==> config.mk <==
export PLATFORM = asap7
export DESIGN_NAME = gray_seq_gen
export DESIGN_NICKNAME = d
export VERILOG_FILES = /design/src/rtl/gray_pkg.sv /design/src/rtl/gray_seq_gen_bin2gray.sv /design/src/rtl/gray_seq_gen.sv
export SDC_FILE = /design/constraint.sdc
export NUM_CORES = 1
export LEC_CHECK = 0
export BUFFER_PORTS_ARGS = -buffer_cell BUFx2_ASAP7_75t_R
export CAP_MARGIN = 10
export CORE_UTILIZATION = 25
export CORNER = TC
export DETAILED_ROUTE_END_ITERATION = 8
export SLEW_MARGIN = 20
export SYNTH_ARGS = -nofsm -noshare
export SYNTH_HDL_FRONTEND = slang
export SYNTH_HIERARCHICAL = 1
export SYNTH_MINIMUM_KEEP_SIZE = 0
export SYNTH_SLANG_ARGS = --single-unit
==> constraint.sdc <==
# times in ps, capacitances in fF
create_clock -name clk -period 387 [get_ports clk]
set_input_delay 0 -clock clk [delete_from_list [all_inputs] [get_ports clk]]
set_output_delay 0 -clock clk [all_outputs]
set_load 0.5 [all_outputs]
==> src/rtl/gray_pkg.sv <==
// gray_pkg -- shared constants and types for the Gray sequence generator.
//   GRAY_WIDTH : default code-word / beat-count width
//   state_t    : FSM states IDLE, RUN, DONE
package gray_pkg;
  localparam int GRAY_WIDTH = 4;

  typedef enum logic [1:0] {
    IDLE = 2'd0,
    RUN  = 2'd1,
    DONE = 2'd2
  } state_t;
endpackage

==> src/rtl/gray_seq_gen_bin2gray.sv <==
// bin2gray -- combinational binary-to-Gray converter.
//   bin  : binary input word
//   gray : Gray-coded word, g = b ^ (b >> 1)
module bin2gray #(
  parameter int WIDTH = 4
) (
  input  logic [WIDTH-1:0] bin,
  output logic [WIDTH-1:0] gray
);
  assign gray = bin ^ (bin >> 1);
endmodule

==> src/rtl/gray_seq_gen.sv <==
// gray_seq_gen -- emits a run of len+1 Gray-coded words, counting up or down
// from seed, over a valid/ready handshake.
//   clk, rst        : clock, asynchronous active-high reset
//   start           : launch a sequence (accepted in IDLE only)
//   seed, len, dir  : start value, beats-1, 1=up/0=down (captured on start)
//   abort           : drop the active sequence, no done pulse
//   gray, valid     : registered output word and its qualifier
//   ready           : downstream accept
//   busy            : high while in RUN
//   done            : one-cycle pulse after the final transfer
module gray_seq_gen
  import gray_pkg::*;
#(
  parameter int WIDTH = GRAY_WIDTH
) (
  input  logic             clk,
  input  logic             rst,
  input  logic             start,
  input  logic [WIDTH-1:0] seed,
  input  logic [WIDTH-1:0] len,
  input  logic             dir,
  input  logic             abort,
  output logic [WIDTH-1:0] gray,
  output logic             valid,
  input  logic             ready,
  output logic             busy,
  output logic             done
);
  localparam logic [WIDTH-1:0] ONE = {{(WIDTH-1){1'b0}}, 1'b1};

  state_t           state_q, state_d;
  logic [WIDTH-1:0] bin_q, bin_d;
  logic [WIDTH-1:0] gray_q, gray_d;
  logic [WIDTH-1:0] rem_q, rem_d;
  logic             dir_q, dir_d;
  logic             valid_q, valid_d;
  logic             busy_q, busy_d;
  logic             done_q, done_d;

  // gray is always re-derived from the next binary value, so holding bin
  // also holds gray and the two can never drift apart.
  bin2gray #(.WIDTH(WIDTH)) u_bin2gray (
    .bin  (bin_d),
    .gray (gray_d)
  );

  always_comb begin
    state_d = state_q;
    bin_d   = bin_q;
    rem_d   = rem_q;
    dir_d   = dir_q;
    valid_d = 1'b0;
    case (state_q)
      IDLE: begin
        if (start) begin
          state_d = RUN;
          bin_d   = seed;
          rem_d   = len;
          dir_d   = dir;
          valid_d = 1'b1;
        end
      end
      RUN: begin
        valid_d = 1'b1;
        if (abort) begin
          // abort wins over a same-edge transfer; the word is left as is
          state_d = IDLE;
          valid_d = 1'b0;
        end else if (valid_q && ready) begin
          if (rem_q == '0) begin
            state_d = DONE;
            valid_d = 1'b0;
          end else begin
            bin_d = dir_q ? bin_q + ONE : bin_q - ONE;
            rem_d = rem_q - ONE;
          end
        end
      end
      DONE:    state_d = IDLE;
      default: state_d = IDLE;
    endcase
    busy_d = (state_d == RUN);
    done_d = (state_d == DONE);
  end

  always_ff @(posedge clk or posedge rst) begin
    if (rst) begin
      state_q <= IDLE;
      bin_q   <= '0;
      gray_q  <= '0;
      rem_q   <= '0;
      dir_q   <= 1'b1;
      valid_q <= 1'b0;
      busy_q  <= 1'b0;
      done_q  <= 1'b0;
    end else begin
      state_q <= state_d;
      bin_q   <= bin_d;
      gray_q  <= gray_d;
      rem_q   <= rem_d;
      dir_q   <= dir_d;
      valid_q <= valid_d;
      busy_q  <= busy_d;
      done_q  <= done_d;
    end
  end

  assign gray  = gray_q;
  assign valid = valid_q;
  assign busy  = busy_q;
  assign done  = done_q;
endmodule

# After elaboration in Yosys (flattened, before gate mapping)
# Index checks and enable logic that the tools add are counted.
op_classes:
  add_sub_neg: 3
  n_bitwise: 1
  eq_ne: 7
  muxes: 21
  n_reduce_logical: 6
ops:
  columns: ["operator", "n"]
  rows:
  - ["4-bit 2-to-1 mux", 9]
  - ["4-bit case mux with 2 select lines", 2]
  - ["2-bit 2-to-1 mux", 4]
  - ["2-bit inequality test (second input constant)", 4]
  - ["4-bit by 1-bit subtractor with 4-bit output (second input constant)", 2]
  - ["5-bit AND reduction", 1]
  - ["4-bit by 1-bit adder with 4-bit output (second input constant)", 1]
  - ["2-bit by 1-bit equality test with 1-bit output (second input constant)", 2]
  - ["4-bit zero test", 1]
  - ["1-bit 2-to-1 mux", 4]
  - ["2-bit case mux with 2 select lines", 1]
  - ["4-bit by 3-bit XOR with 4-bit output", 1]
  - ["2-bit equality test (second input constant)", 1]
  - ["2-bit zero test", 1]
  - ["1-bit case mux with 2 select lines", 1]
  - ["2-bit AND reduction", 1]
  - ["2-bit nonzero test", 1]
  - ["1-bit logical AND", 1]
word_totals:
  regBits: 18
  in_bits: 14
  wordCells: 46

# Logic depth before layout (Yosys ltp)
# Gate-level depths: netlist of run 1.
logic_depth:
  depth_word: 7
  depth_mapped: 7

# By module
# Netlist of run 1, hierarchy kept.
modules_own_cells:
  columns: ["module", "cells_per_inst", "area_per_inst_um2", "seq_area_each_um2", "instances"]
  rows:
  - ["gray_seq_gen", 93, 13.107, 5.686, 1]
  - ["bin2gray", 4, 0.598, 0.000, 1]

# Worst setup path after synthesis of run 1
# No wires, ideal clock.
synth_timing:
  path_kind: "register to register"
  start: "register bin_q[0]"
  end: "register gray_q[2], in the netlist gray[2]"
  path_slack_ps: 86.5
  n_path_buf: 0
  stages_incl_launch_ff: 8
  t_required_ps: 361.6
  t_arrival_ps: 275.2
  setup_time_ps: 25.4
  path_cell_list: "DFFASRHQNx1 -> INVx1 -> FAx1 -> XOR2x2 -> OR4x2 -> XNOR2x1 -> AO221x1 -> XOR2x1"
synth_via:
  elab_chain_len: 7
synth_rtl:
  columns: ["element", "line", "text"]
  rows:
  - ["start: declaration", "gray_seq_gen.sv:32", "logic [WIDTH-1:0] bin_q, bin_d;"]
  - ["start signal: assignment", "gray_seq_gen.sv:98", "bin_q <= bin_d;"]
  - ["4-bit by 1-bit subtractor with 4-bit output / 4-bit by 1-bit adder with 4-bit output (equally long branches)", "gray_seq_gen.sv:74", "bin_d = dir_q ? bin_q + ONE : bin_q - ONE;"]
  - ["4-bit 2-to-1 mux *", "gray_seq_gen.sv:74", null]
  - ["4-bit 2-to-1 mux *", "gray_seq_gen.sv:70", "if (rem_q == '0) begin"]
  - ["4-bit 2-to-1 mux *", "gray_seq_gen.sv:69", "end else if (valid_q && ready) begin"]
  - ["4-bit 2-to-1 mux *", "gray_seq_gen.sv:65", "if (abort) begin"]
  - ["4-bit case mux with 2 select lines *", "gray_seq_gen.sv:53", "case (state_q)"]
  - ["net bin_d[2]", "gray_seq_gen.sv:32", null]
  - ["4-bit by 3-bit XOR with 4-bit output *", "gray_seq_gen_bin2gray.sv:10", "assign gray = bin ^ (bin >> 1);"]
  - ["net gray_d[2]", "gray_seq_gen.sv:33", "logic [WIDTH-1:0] gray_q, gray_d;"]
  - ["end signal: assignment", "gray_seq_gen.sv:99", "gray_q <= gray_d;"]
  - ["end: declaration", "gray_seq_gen.sv:33", null]
# The timed path passes the listed nets; every way through them passes the cells marked *.
# A chain may end at the register's enable or synchronous reset.

# Worst setup path in the final report of run 1
layout_timing:
  start: "register rem_q[1]"
  end: "register gray_q[0], in the netlist gray[0]"
layout_via:
  elab_chain_len: 6
layout_rtl:
  columns: ["element", "line", "text"]
  rows:
  - ["start: declaration", "gray_seq_gen.sv:34", "logic [WIDTH-1:0] rem_q, rem_d;"]
  - ["start signal: assignment", "gray_seq_gen.sv:100", "rem_q <= rem_d;"]
  - ["4-bit zero test", "gray_seq_gen.sv:70", null]
  - ["4-bit 2-to-1 mux", "gray_seq_gen.sv:70", null]
  - ["4-bit 2-to-1 mux", "gray_seq_gen.sv:69", null]
  - ["4-bit 2-to-1 mux", "gray_seq_gen.sv:65", null]
  - ["4-bit case mux with 2 select lines", "gray_seq_gen.sv:53", null]
  - ["net bin_d[1]", "gray_seq_gen.sv:32", null]
  - ["4-bit by 3-bit XOR with 4-bit output", "gray_seq_gen_bin2gray.sv:10", null]
  - ["net gray_d[0]", "gray_seq_gen.sv:33", null]
# The timed path passes the listed nets, and every way through them passes these cells.

==> results.sh, run 1 <==
export IMPL_status="completed"
export IMPL_path_cells="AND4x2 -> OR5x1 -> OA211x2 -> AOI21x1 -> XOR2x1"
export IMPL_grt_max_degree=16
export IMPL_path_clk_slew_ps=28
export IMPL_place_ws_ps=69.2
export IMPL_fmax_ghz=3.14
export IMPL_switchingPower_uw=74.2
export IMPL_drt_iter0_markers=37
export IMPL_slowest_stage="DFFASRHQNx1"
export IMPL_cp_data_required_time_ps=412
export IMPL_layout_drive_gt1_share_pct=37.5
export IMPL_finalHoldViolations=0
export IMPL_intPower_uw=122
export IMPL_relSlewSlack_pct=57.9
export IMPL_synth_seq_cells=15
export IMPL_fin_ws_ps=68.1
export IMPL_clock_sinks=15
export IMPL_diodes=0
export IMPL_seq_area_frac_synth_pct=41.5
export IMPL_dr_total_vias=1047
export IMPL_die_w_um=9.40
export IMPL_critPathMaxStageDelay_ps=81
export IMPL_mostFrequentLayoutCell="BUFx2"
export IMPL_final_cell_mix="BUFx2, INVx1, DFFASRHQNx1, TIEHIx1, NAND2x1"
export IMPL_cts_root_buf="BUFx2"
export IMPL_drt_total_wl_um=276
export IMPL_combPwrFrac_pct=42.9
export IMPL_cts_resized=0
export IMPL_worstHoldPathType="input pin to asynchronous set/reset pin"
export IMPL_place_gp_congestion=0.519
export IMPL_start_util_pct=25.6
export IMPL_clock_path_buffers=2
export IMPL_synth_cell_area_um2=13.7
export IMPL_numPortBuffers=20
export IMPL_ant_nets=0
export IMPL_swShare_pct=37.8
export IMPL_cp_max_fo=8
export IMPL_report_final_setup_viol=0
export IMPL_die_y_um=9.40
export IMPL_p_seq_share_pct=44.2
export IMPL_r2r_start="rem_q[1]"
export IMPL_rsz0062_at_grt="false"
export IMPL_crit_type="register to register"
export IMPL_start_kind="register"
export IMPL_final_util_pct=34.0
export IMPL_power_density_mw_per_mm2=10800
export IMPL_clock_latency_ps=43
export IMPL_wire_per_inst_um=1.39
export IMPL_timing_max_cap_violations=0
export IMPL_syn2layout_area_growth_pct=33.0
export IMPL_setup_tns_final_ps=0
export IMPL_cts_setup_buffers=0
export IMPL_drc=0
export IMPL_htree_num_levels=1
export IMPL_p_clk_share_pct=13.0
export IMPL_avgSynthCellArea_um2=0.141
export IMPL_cts_tree="done"
export IMPL_dr_pass1_iters=2
export IMPL_avgViaCountPerCell=5.29
export IMPL_dieArea_um2=88.4
export IMPL_synthDistinctLibCells=33
export IMPL_rr_worst_depth=5
export IMPL_vdd_drop_max_v=0.00185
export IMPL_worstMarginPinSlew_ps=135
export IMPL_grt_pass1_vias=1049
export IMPL_placementRows=27
export IMPL_cts_hold_buf=13
export IMPL_fin_crit_sh_pct=82.4
export IMPL_io_pin_count=21
export IMPL_place_hpwl_um=217
export IMPL_clock_skew_ps=3.55
export IMPL_crit_path_end_kind="register"
export IMPL_fin_crit_ps=319
export IMPL_r2r_end="gray[0]"
export IMPL_r2r_slack_ps=68
export IMPL_cts_made_buffers=3
export IMPL_synth_warnings=33
export IMPL_fin_nets=160
export IMPL_track_usage_pct=4.09
export IMPL_arrival_ps=344
export IMPL_power_leakage_uw=0.0108
export IMPL_netlist_instances=97
export IMPL_core_area_um2=53.5
export IMPL_grt_pass1_wl_um=462
export IMPL_maxSlewViolCount=0
export IMPL_grt_overflow=0
==> Yosys cell counts <==
library cell / number / area share (%)
AO22x1: 2 / 1.9
INVx1: 19 / 6.1
TIEHIx1: 1 / 0.32
AND2x2: 2 / 1.3
INVx2: 1 / 0.43
BUFx2: 3 / 1.6
OAI21x1: 2 / 1.7
XOR2x1: 3 / 3.8
NOR3x1: 1 / 1.2
NOR2x1: 6 / 3.8
AO211x2: 1 / 1.7
AO221x1: 1 / 1.1
AND4x1: 2 / 1.5
AO221x2: 1 / 1.2
AND4x2: 2 / 1.7
XOR2x2: 1 / 1.2
AOI22x1: 4 / 4.3
AND3x1: 2 / 1.3
AOI21x1: 2 / 1.7
BUFx3: 1 / 0.64
OA211x2: 1 / 0.85
OR5x1: 1 / 0.85
BUFx6f: 1 / 1.1
OR2x2: 1 / 0.64
AO21x1: 1 / 0.64
OA21x2: 4 / 3.0
NAND2x1: 7 / 4.5
OR4x2: 2 / 1.7
XNOR2x1: 1 / 1.3
FAx1: 1 / 1.5
AND5x1: 1 / 0.85
DFFASRHQNx1: 15 / 41
AO32x1: 4 / 3.4
==> registers in the layout, summed over array words and instances, names as in the netlist <==
register	cells
bin_q	4
gray	4
rem_q	4
dir_q	1
done	1
state_q	1
==> area by class of cell <==
class / instances / area, um^2
fillers: 268 / 35.3
multi-input cells: 56 / 6.63
flip-flops and latches: 15 / 5.69
repair buffers: 34 / 2.49
well taps: 54 / 1.57
inverters: 20 / 0.889
tie cells: 15 / 0.656
clock buffers: 4 / 0.292
==> critical path: cells and delay by family, from the launching register on <==
kind / cells / cell delay [ps]
AO/OA/AOI/OAI: 2 / 79
AND/OR/NAND/NOR: 2 / 110
XOR/XNOR: 1 / 28
flip-flops: 1 / 81
==> per-layer routing <==
layer  up-vias  routed length [um]  track usage, %
M1         400                   -               -
M2         588                 103            8.65
M3          48                 141            8.50
M4          11                  21            1.86
M5           0                   8           0.779
M6           0                   0               0
M7           -                   0               0
==> cells by family (layout without fill, tap and decap cells) <==
group,Yosys count,count (layout),synth area share (%)
compound gates,23,23,21.4
xor+xnor,5,5,6.28
fa+ha+maj,1,1,1.49
buf+inv,25,58,9.79
flops,15,15,41.5
other cells,1,15,0.319
simple gates,27,27,19.3
==> through the flow <==
stage | total power (uW) | std cells | instance area, um^2 | hold slack [ps]
4_1_cts | 198 | 198 | 18.2 | 1.13
3_3_place_gp | 169 | 181 | 17.0 | 27.7
6_report | 196 | 198 | 18.2 | 1.32
2_1_floorplan | 155 | 111 | 14.3 | 7.96
5_1_grt | 205 | 198 | 18.2 | 0.568
3_5_place_dp | 171 | 181 | 17.0 | 27.6
==> power by group through the flow <==
stage / Sequential (uW) / Clock (uW) / Combinational, uW
global route: 88.3 / 27.5 / 88.9
global placement: 87.9 / 0 / 80.9
finish: 86.7 / 25.4 / 84.2
floorplan: 84.7 / 0 / 70.6
CTS: 86.8 / 26.0 / 84.9
detailed placement: 87.8 / 0 / 82.7
==> how the worst max path moves through the flow <==
stage / slack, ps / cells after the start / start / endpoint
global route: 59 / 5 / rem_q[1] / gray[0]
finish: 68 / 5 / rem_q[1] / gray[0]
global placement: 72 / 5 / rem_q[1] / gray[0]
detailed placement: 69 / 5 / rem_q[1] / gray[0]
CTS: 68 / 5 / rem_q[1] / gray[0]
floorplan: 86 / 7 / bin_q[0] / gray[2]
No activity file was read; power rests on OpenSTA's default activity.
==> run 2: changes to the inputs <==
--- a/config.mk
+++ b/config.mk
@@ -5,6 +5,7 @@
 export SDC_FILE = /design/constraint.sdc
 export NUM_CORES = 1
 export LEC_CHECK = 0
+export ABC_AREA = 1
 export BUFFER_PORTS_ARGS = -buffer_cell BUFx2_ASAP7_75t_R
 export CAP_MARGIN = 10
 export CORE_UTILIZATION = 25
==> constraint.sdc (replaced) <==
# times in ps, capacitances in fF
create_clock -name clk -period 310 [get_ports clk]
set_input_delay 0 -clock clk [delete_from_list [all_inputs] [get_ports clk]]
set_output_delay 0 -clock clk [all_outputs]
set_load 0.5 [all_outputs]
==> results.sh, run 2 <==
export IMPL_grt_pass1_wl_um=430
export IMPL_post_dp_cell_area_um2=18.3
export IMPL_drt_total_wl_um=262
export IMPL_start_kind="register"
export IMPL_grt_overflow=0
export IMPL_report_final_setup_viol=0
export IMPL_die_y_um=9.66
export IMPL_arrival_ps=310
export IMPL_synth_cell_area_um2=14.7
export IMPL_synth_async_sr_flop_share_pct=100
export IMPL_die_w_um=9.66
export IMPL_synth_seq_cells=15
export IMPL_maxSlewViolCount=0
export IMPL_cts_made_buffers=3
export IMPL_status="finished, violations left"
export IMPL_htree_num_levels=1
export IMPL_crit_type="register to register"
export IMPL_synthDistinctLibCells=23
export IMPL_netlist_instances=108
export IMPL_seq_area_frac_synth_pct=38.7
export IMPL_r2r_start="rem_q[1]"
export IMPL_path_cells="NAND3x2 -> OAI21x1 -> OAI21x1 -> OAI21x1 -> XOR2x1"
export IMPL_avgSynthCellArea_um2=0.136
export IMPL_synth_warnings=33
export IMPL_ant_nets=0
export IMPL_worstMarginPinSlew_ps=131
export IMPL_track_usage_pct=3.82
export IMPL_synth_compound_area_share_pct=17.4
export IMPL_top_layer_used="M5"
export IMPL_crit_top_cell="OAI21x1"
export IMPL_diodes=0
export IMPL_fin_crit_sh_pct=88.0
export IMPL_finalHoldViolations=4
export IMPL_fmax_ghz=3.67
export IMPL_clock_latency_ps=43
export IMPL_path_clk_slew_ps=27
export IMPL_cts_setup_buffers=0
export IMPL_holdWs_ps=-0.329
export IMPL_placementRows=28
export IMPL_synthTopCellsByCount="DFFASRHQNx1, INVx1, NAND2x1"
export IMPL_grt_pass1_vias=958
export IMPL_crit_start="rem_q[1]"
export IMPL_worstHoldPathType="input pin to asynchronous set/reset pin"
export IMPL_cp_max_fo=9
export IMPL_wire_per_inst_um=1.24
export IMPL_drc=0
export IMPL_netlist_top_cells_area="DFFASRHQNx1, NAND2x1, OAI21x1"
export IMPL_grt_max_degree=16
export IMPL_fin_crit_ps=273
export IMPL_rsz0062_at_grt="false"
export IMPL_fin_nets=172
export IMPL_numPortBuffers=20
export IMPL_synthAdderAreaFrac_pct=1.39
export IMPL_final_cell_mix="BUFx2, INVx1, NAND2x1, DFFASRHQNx1, TIEHIx1"
export IMPL_io_pin_count=21
export IMPL_critPathMaxStageDelay_ps=87
export IMPL_power_density_mw_per_mm2=16900
export IMPL_fin_ws_ps=37.3
export IMPL_cts_tree="done"
export IMPL_dr_total_vias=995
export IMPL_cts_root_buf="BUFx2"
export IMPL_yosysTopAreaCell="DFFASRHQNx1"
export IMPL_violations="hold timing"
export IMPL_route_m4_wl_um=27
export IMPL_final_area_um2=19.4
export IMPL_clock_skew_ps=3.18
export IMPL_wl_m3_um=124
export IMPL_synth_ff_type="DFFASRHQNx1"
export IMPL_start_util_pct=25.5
export IMPL_dr_pass1_iters=2
export IMPL_cts_resized=0
export IMPL_synth_comb_area_leader="simple AND/OR/NAND/NOR gates"
export IMPL_place_gp_congestion=0.542
export IMPL_slowest_stage="DFFASRHQNx1"
export IMPL_num_fill_cells=301
export IMPL_m2Wirelength_um=104
export IMPL_timing_max_cap_violations=0
export IMPL_place_ws_ps=37.2
export IMPL_avgViaCountPerCell=4.69
export IMPL_place_hpwl_um=215
export IMPL_clock_path_buffers=2
export IMPL_dieArea_um2=93.4
export IMPL_cts_hold_buf=11
export IMPL_core_area_um2=57.6
export IMPL_crit_path_end_kind="register"
export IMPL_synth_top_cell_area_share_pct=38.7
export IMPL_layout_drive_gt1_share_pct=32.7
export IMPL_setup_tns_final_ps=0
export IMPL_drt_iter0_markers=4
export IMPL_synth_xor_area_share_pct=7.94
export IMPL_mostFrequentLayoutCell="BUFx2"
export IMPL_final_util_pct=33.6
export IMPL_cp_data_required_time_ps=348
export IMPL_power_leakage_uw=0.0114
export IMPL_clock_sinks=15
export IMPL_vdd_drop_max_v=0.00249
export IMPL_syn2layout_area_growth_pct=31.9
export IMPL_yosys_area_share_simple_pct=26.6
export IMPL_relSlewSlack_pct=59.1
-- run 2: cell types whose count changed after synthesis, moves of 3 or more --
cell     previous run  this run
INVx1              19        15
AO32x1              4         0
AO21x1              1         6
OA21x2              4         1
NAND2x1             7        15
NOR2x1              6        10
AND3x1              2         6
OAI21x1             2        10
-- run 2: cells by family (layout without fill, tap and decap cells) --
kind of cell,count (synthesis),after routing
xor+xnor,7,7
buf+inv,21,55
simple gates,40,40
compound gates,23,23
other cells,1,15
fa+ha+maj,1,1
flops,15,15
-- run 2: metrics by stage --
step | power (uW) | cells
floorplan | 271 | 122
global placement | 297 | 197
detailed placement | 297 | 197
CTS | 331 | 212
global route | 343 | 212
finish | 328 | 212
-- run 2: final cells by class --
type	count	area, um^2	share of cell area [%]
well taps	56	1.63	8.43
repair buffers	33	2.43	12.6
inverters	18	0.831	4.29
flip-flops and latches	15	5.69	29.4
clock buffers	4	0.292	1.51
multi-input cells	71	7.83	40.4
tie cells	15	0.656	3.39
-- run 2: final timing paths --
kind                            end  slack [ps]  depth (start not counted)
max                         gray[0]          37                          5
max in group asynchronous     dir_q         249                          3
max reg2reg                 gray[0]          37                          5
min reg2reg                rem_q[2]          71                          1
min in group clk           bin_q[2]           2                          4
min                        rem_q[2]        -0.3                          3
-- run 2: per-layer routing --
layer,track usage [%],vias to the layer above
M1,-,410
M2,8.33,534
M3,7.16,43
M4,2.31,8
M5,0.899,0
M6,0,0
M7,0,-
-- run 2: power breakdown --
group | switching, uW | leakage (uW) | internal [uW]
clock | 18.3 | 0.000273 | 13.1
combinational | 89.2 | 0.00861 | 86.3
sequential | 31.8 | 0.00255 | 89.1
-- run 2: worst max-delay path: cells and delay by family (launching register included) --
family	cells	cell delay (ps)
simple gates	1	35
xor+xnor	1	30
flops	1	87
compound gates	3	113
==> run 3: changes to the inputs <==
--- a/config.mk
+++ b/config.mk
@@ -8,8 +8,9 @@
 export ABC_AREA = 1
 export BUFFER_PORTS_ARGS = -buffer_cell BUFx2_ASAP7_75t_R
 export CAP_MARGIN = 10
-export CORE_UTILIZATION = 25
+export CORE_UTILIZATION = 40
 export CORNER = TC
+export CTS_CLUSTER_DIAMETER = 25
 export DETAILED_ROUTE_END_ITERATION = 8
 export SLEW_MARGIN = 20
 export SYNTH_ARGS = -nofsm -noshare
==> results.sh, run 3 (same netlist as run 2, synthesis figures left out) <==
export IMPL_min_to="bin_q[2]"
export IMPL_clock_sinks=15
export IMPL_wire_per_inst_um=1.21
export IMPL_path_clk_slew_ps=29
export IMPL_switchingPower_uw=140
export IMPL_holdWs_ps=2.68
export IMPL_layout_drive_gt1_share_pct=33.5
export IMPL_maxSlewViolCount=0
export IMPL_grt_pass1_wl_um=431
export IMPL_intPower_uw=198
export IMPL_ant_nets=0
export IMPL_crit_path_end_kind="register"
export IMPL_r2r_slack_ps=29
export IMPL_relSlewSlack_pct=57.4
export IMPL_numPortBuffers=20
export IMPL_hold_path_depth=5
export IMPL_cts_made_buffers=3
export IMPL_worstHoldPathType="input pin to register"
export IMPL_fin_crit_sh_pct=90.6
export IMPL_r2r_start="state_q[0]"
export IMPL_p_total_uw=338
export IMPL_r2r_end="gray[2]"
export IMPL_cp_max_fo=9
export IMPL_dr_pass1_iters=2
export IMPL_place_inst=184
export IMPL_grt_max_degree=16
export IMPL_grt_overflow=0
export IMPL_core_area_um2=35.6
export IMPL_clock_skew_ps=2.19
export IMPL_power_density_mw_per_mm2=17500
export IMPL_slowest_stage="DFFASRHQNx1"
export IMPL_p_clk_share_pct=12.7
export IMPL_io_pin_count=21
export IMPL_status="completed"
export IMPL_vdd_drop_max_v=0.00469
export IMPL_clock_path_buffers=2
export IMPL_cts_tree="done"
export IMPL_track_usage_pct=5.21
export IMPL_rr_worst_depth=7
export IMPL_place_gp_congestion=0.471
export IMPL_dr_total_vias=997
export IMPL_start_kind="register"
export IMPL_die_y_um=8.06
export IMPL_placementRows=22
export IMPL_fmax_ghz=3.56
export IMPL_grt_pass1_vias=1001
export IMPL_cp_data_required_time_ps=337
export IMPL_cts_setup_buffers=0
export IMPL_avgViaCountPerCell=4.94
export IMPL_fin_crit_ps=281
export IMPL_power_leakage_uw=0.0118
export IMPL_fin_nets=174
export IMPL_diodes=0
export IMPL_dieArea_um2=64.9
export IMPL_timing_max_cap_violations=0
export IMPL_m2Wirelength_um=101
export IMPL_cts_hold_buf=14
export IMPL_htree_num_levels=1
export IMPL_swShare_pct=41.3
export IMPL_worstMarginPinSlew_ps=136
export IMPL_rsz0062_at_grt="false"
export IMPL_drt_total_wl_um=244
export IMPL_path_cells="INVx2 -> NAND2x2 -> INVx1 -> AOI21x1 -> AOI22x1 -> NAND2x1 -> XOR2x1"
export IMPL_crit_type="register to register"
export IMPL_hold_start="seed[2]"
export IMPL_combPwrFrac_pct=51.5
export IMPL_setup_tns_final_ps=0
export IMPL_cts_resized=0
export IMPL_finalHoldViolations=0
export IMPL_report_final_setup_viol=0
export IMPL_arrival_ps=308
export IMPL_finalNonFillerCells=202
export IMPL_place_hpwl_um=198
export IMPL_start_util_pct=41.2
export IMPL_route_m4_wl_um=20
export IMPL_drt_iter0_markers=18
export IMPL_drc=0
export IMPL_critPathMaxStageDelay_ps=80
export IMPL_die_w_um=8.06
export IMPL_clock_latency_ps=43
export IMPL_syn2layout_area_growth_pct=31.3
export IMPL_final_cell_mix="BUFx2, INVx1, NAND2x1, DFFASRHQNx1, TIEHIx1"
export IMPL_mostFrequentLayoutCell="BUFx2"
export IMPL_cts_root_buf="BUFx2"
export IMPL_p_seq_share_pct=35.8
export IMPL_wl_m3_um=114
## run 3: cell type report
cell class                 count  area (um^2)
multi-input combinational     71         7.83
sequential                    15         5.69
timing repair buffer          35         2.57
fill                         190         16.3
tie                           15        0.656
tap                           44         1.28
inverter                      18        0.831
clock buffer                   4        0.423
## run 3: power groups by stage
stage	Combinational, uW	Clock [uW]	Sequential (uW)
finish	174	42.8	121
global route	185	45.3	123
CTS	176	43.5	121
detailed placement	171	0	123
global placement	171	0	123
floorplan	153	0	118
## run 3: worst max path at each step
stage | start | to | depth (start not counted)
final | state_q[0] | gray[2] | 7
after global routing | state_q[0] | gray[2] | 7
after CTS | state_q[0] | gray[2] | 7
after detailed placement | state_q[0] | gray[2] | 7
after global placement | state_q[0] | gray[2] | 7
after floorplan | rem_q[1] | gray[2] | 6
## run 3: metal layers
| layer | track usage, % | part of all wire [%] | vias to the layer above |
|---|---|---|---|
| M7 | 0 | 0 | - |
| M6 | 0 | 0 | 0 |
| M5 | 1.72 | 3.3 | 0 |
| M4 | 2.27 | 8.2 | 10 |
| M3 | 10.3 | 47 | 51 |
| M2 | 11.2 | 41 | 522 |
| M1 | - | - | 414 |
## run 3: metrics by stage
stage,area (um^2),worst slack (ps),util (%)
after floorplan,15.3,49.4,-
after global placement,17.8,29.2,50.1
after detailed placement,17.8,26.8,50.1
after CTS,19.3,28.0,54.1
after global routing,19.3,14.6,54.1
final,19.3,29.3,54.1
## run 3: critical path: cells and delay by family, from the launching register on
kind | cells | cell delay, ps
buffers and inverters | 2 | 58
AO/OA/AOI/OAI | 2 | 38
flip-flops | 1 | 80
AND/OR/NAND/NOR | 2 | 59
XOR/XNOR | 1 | 27
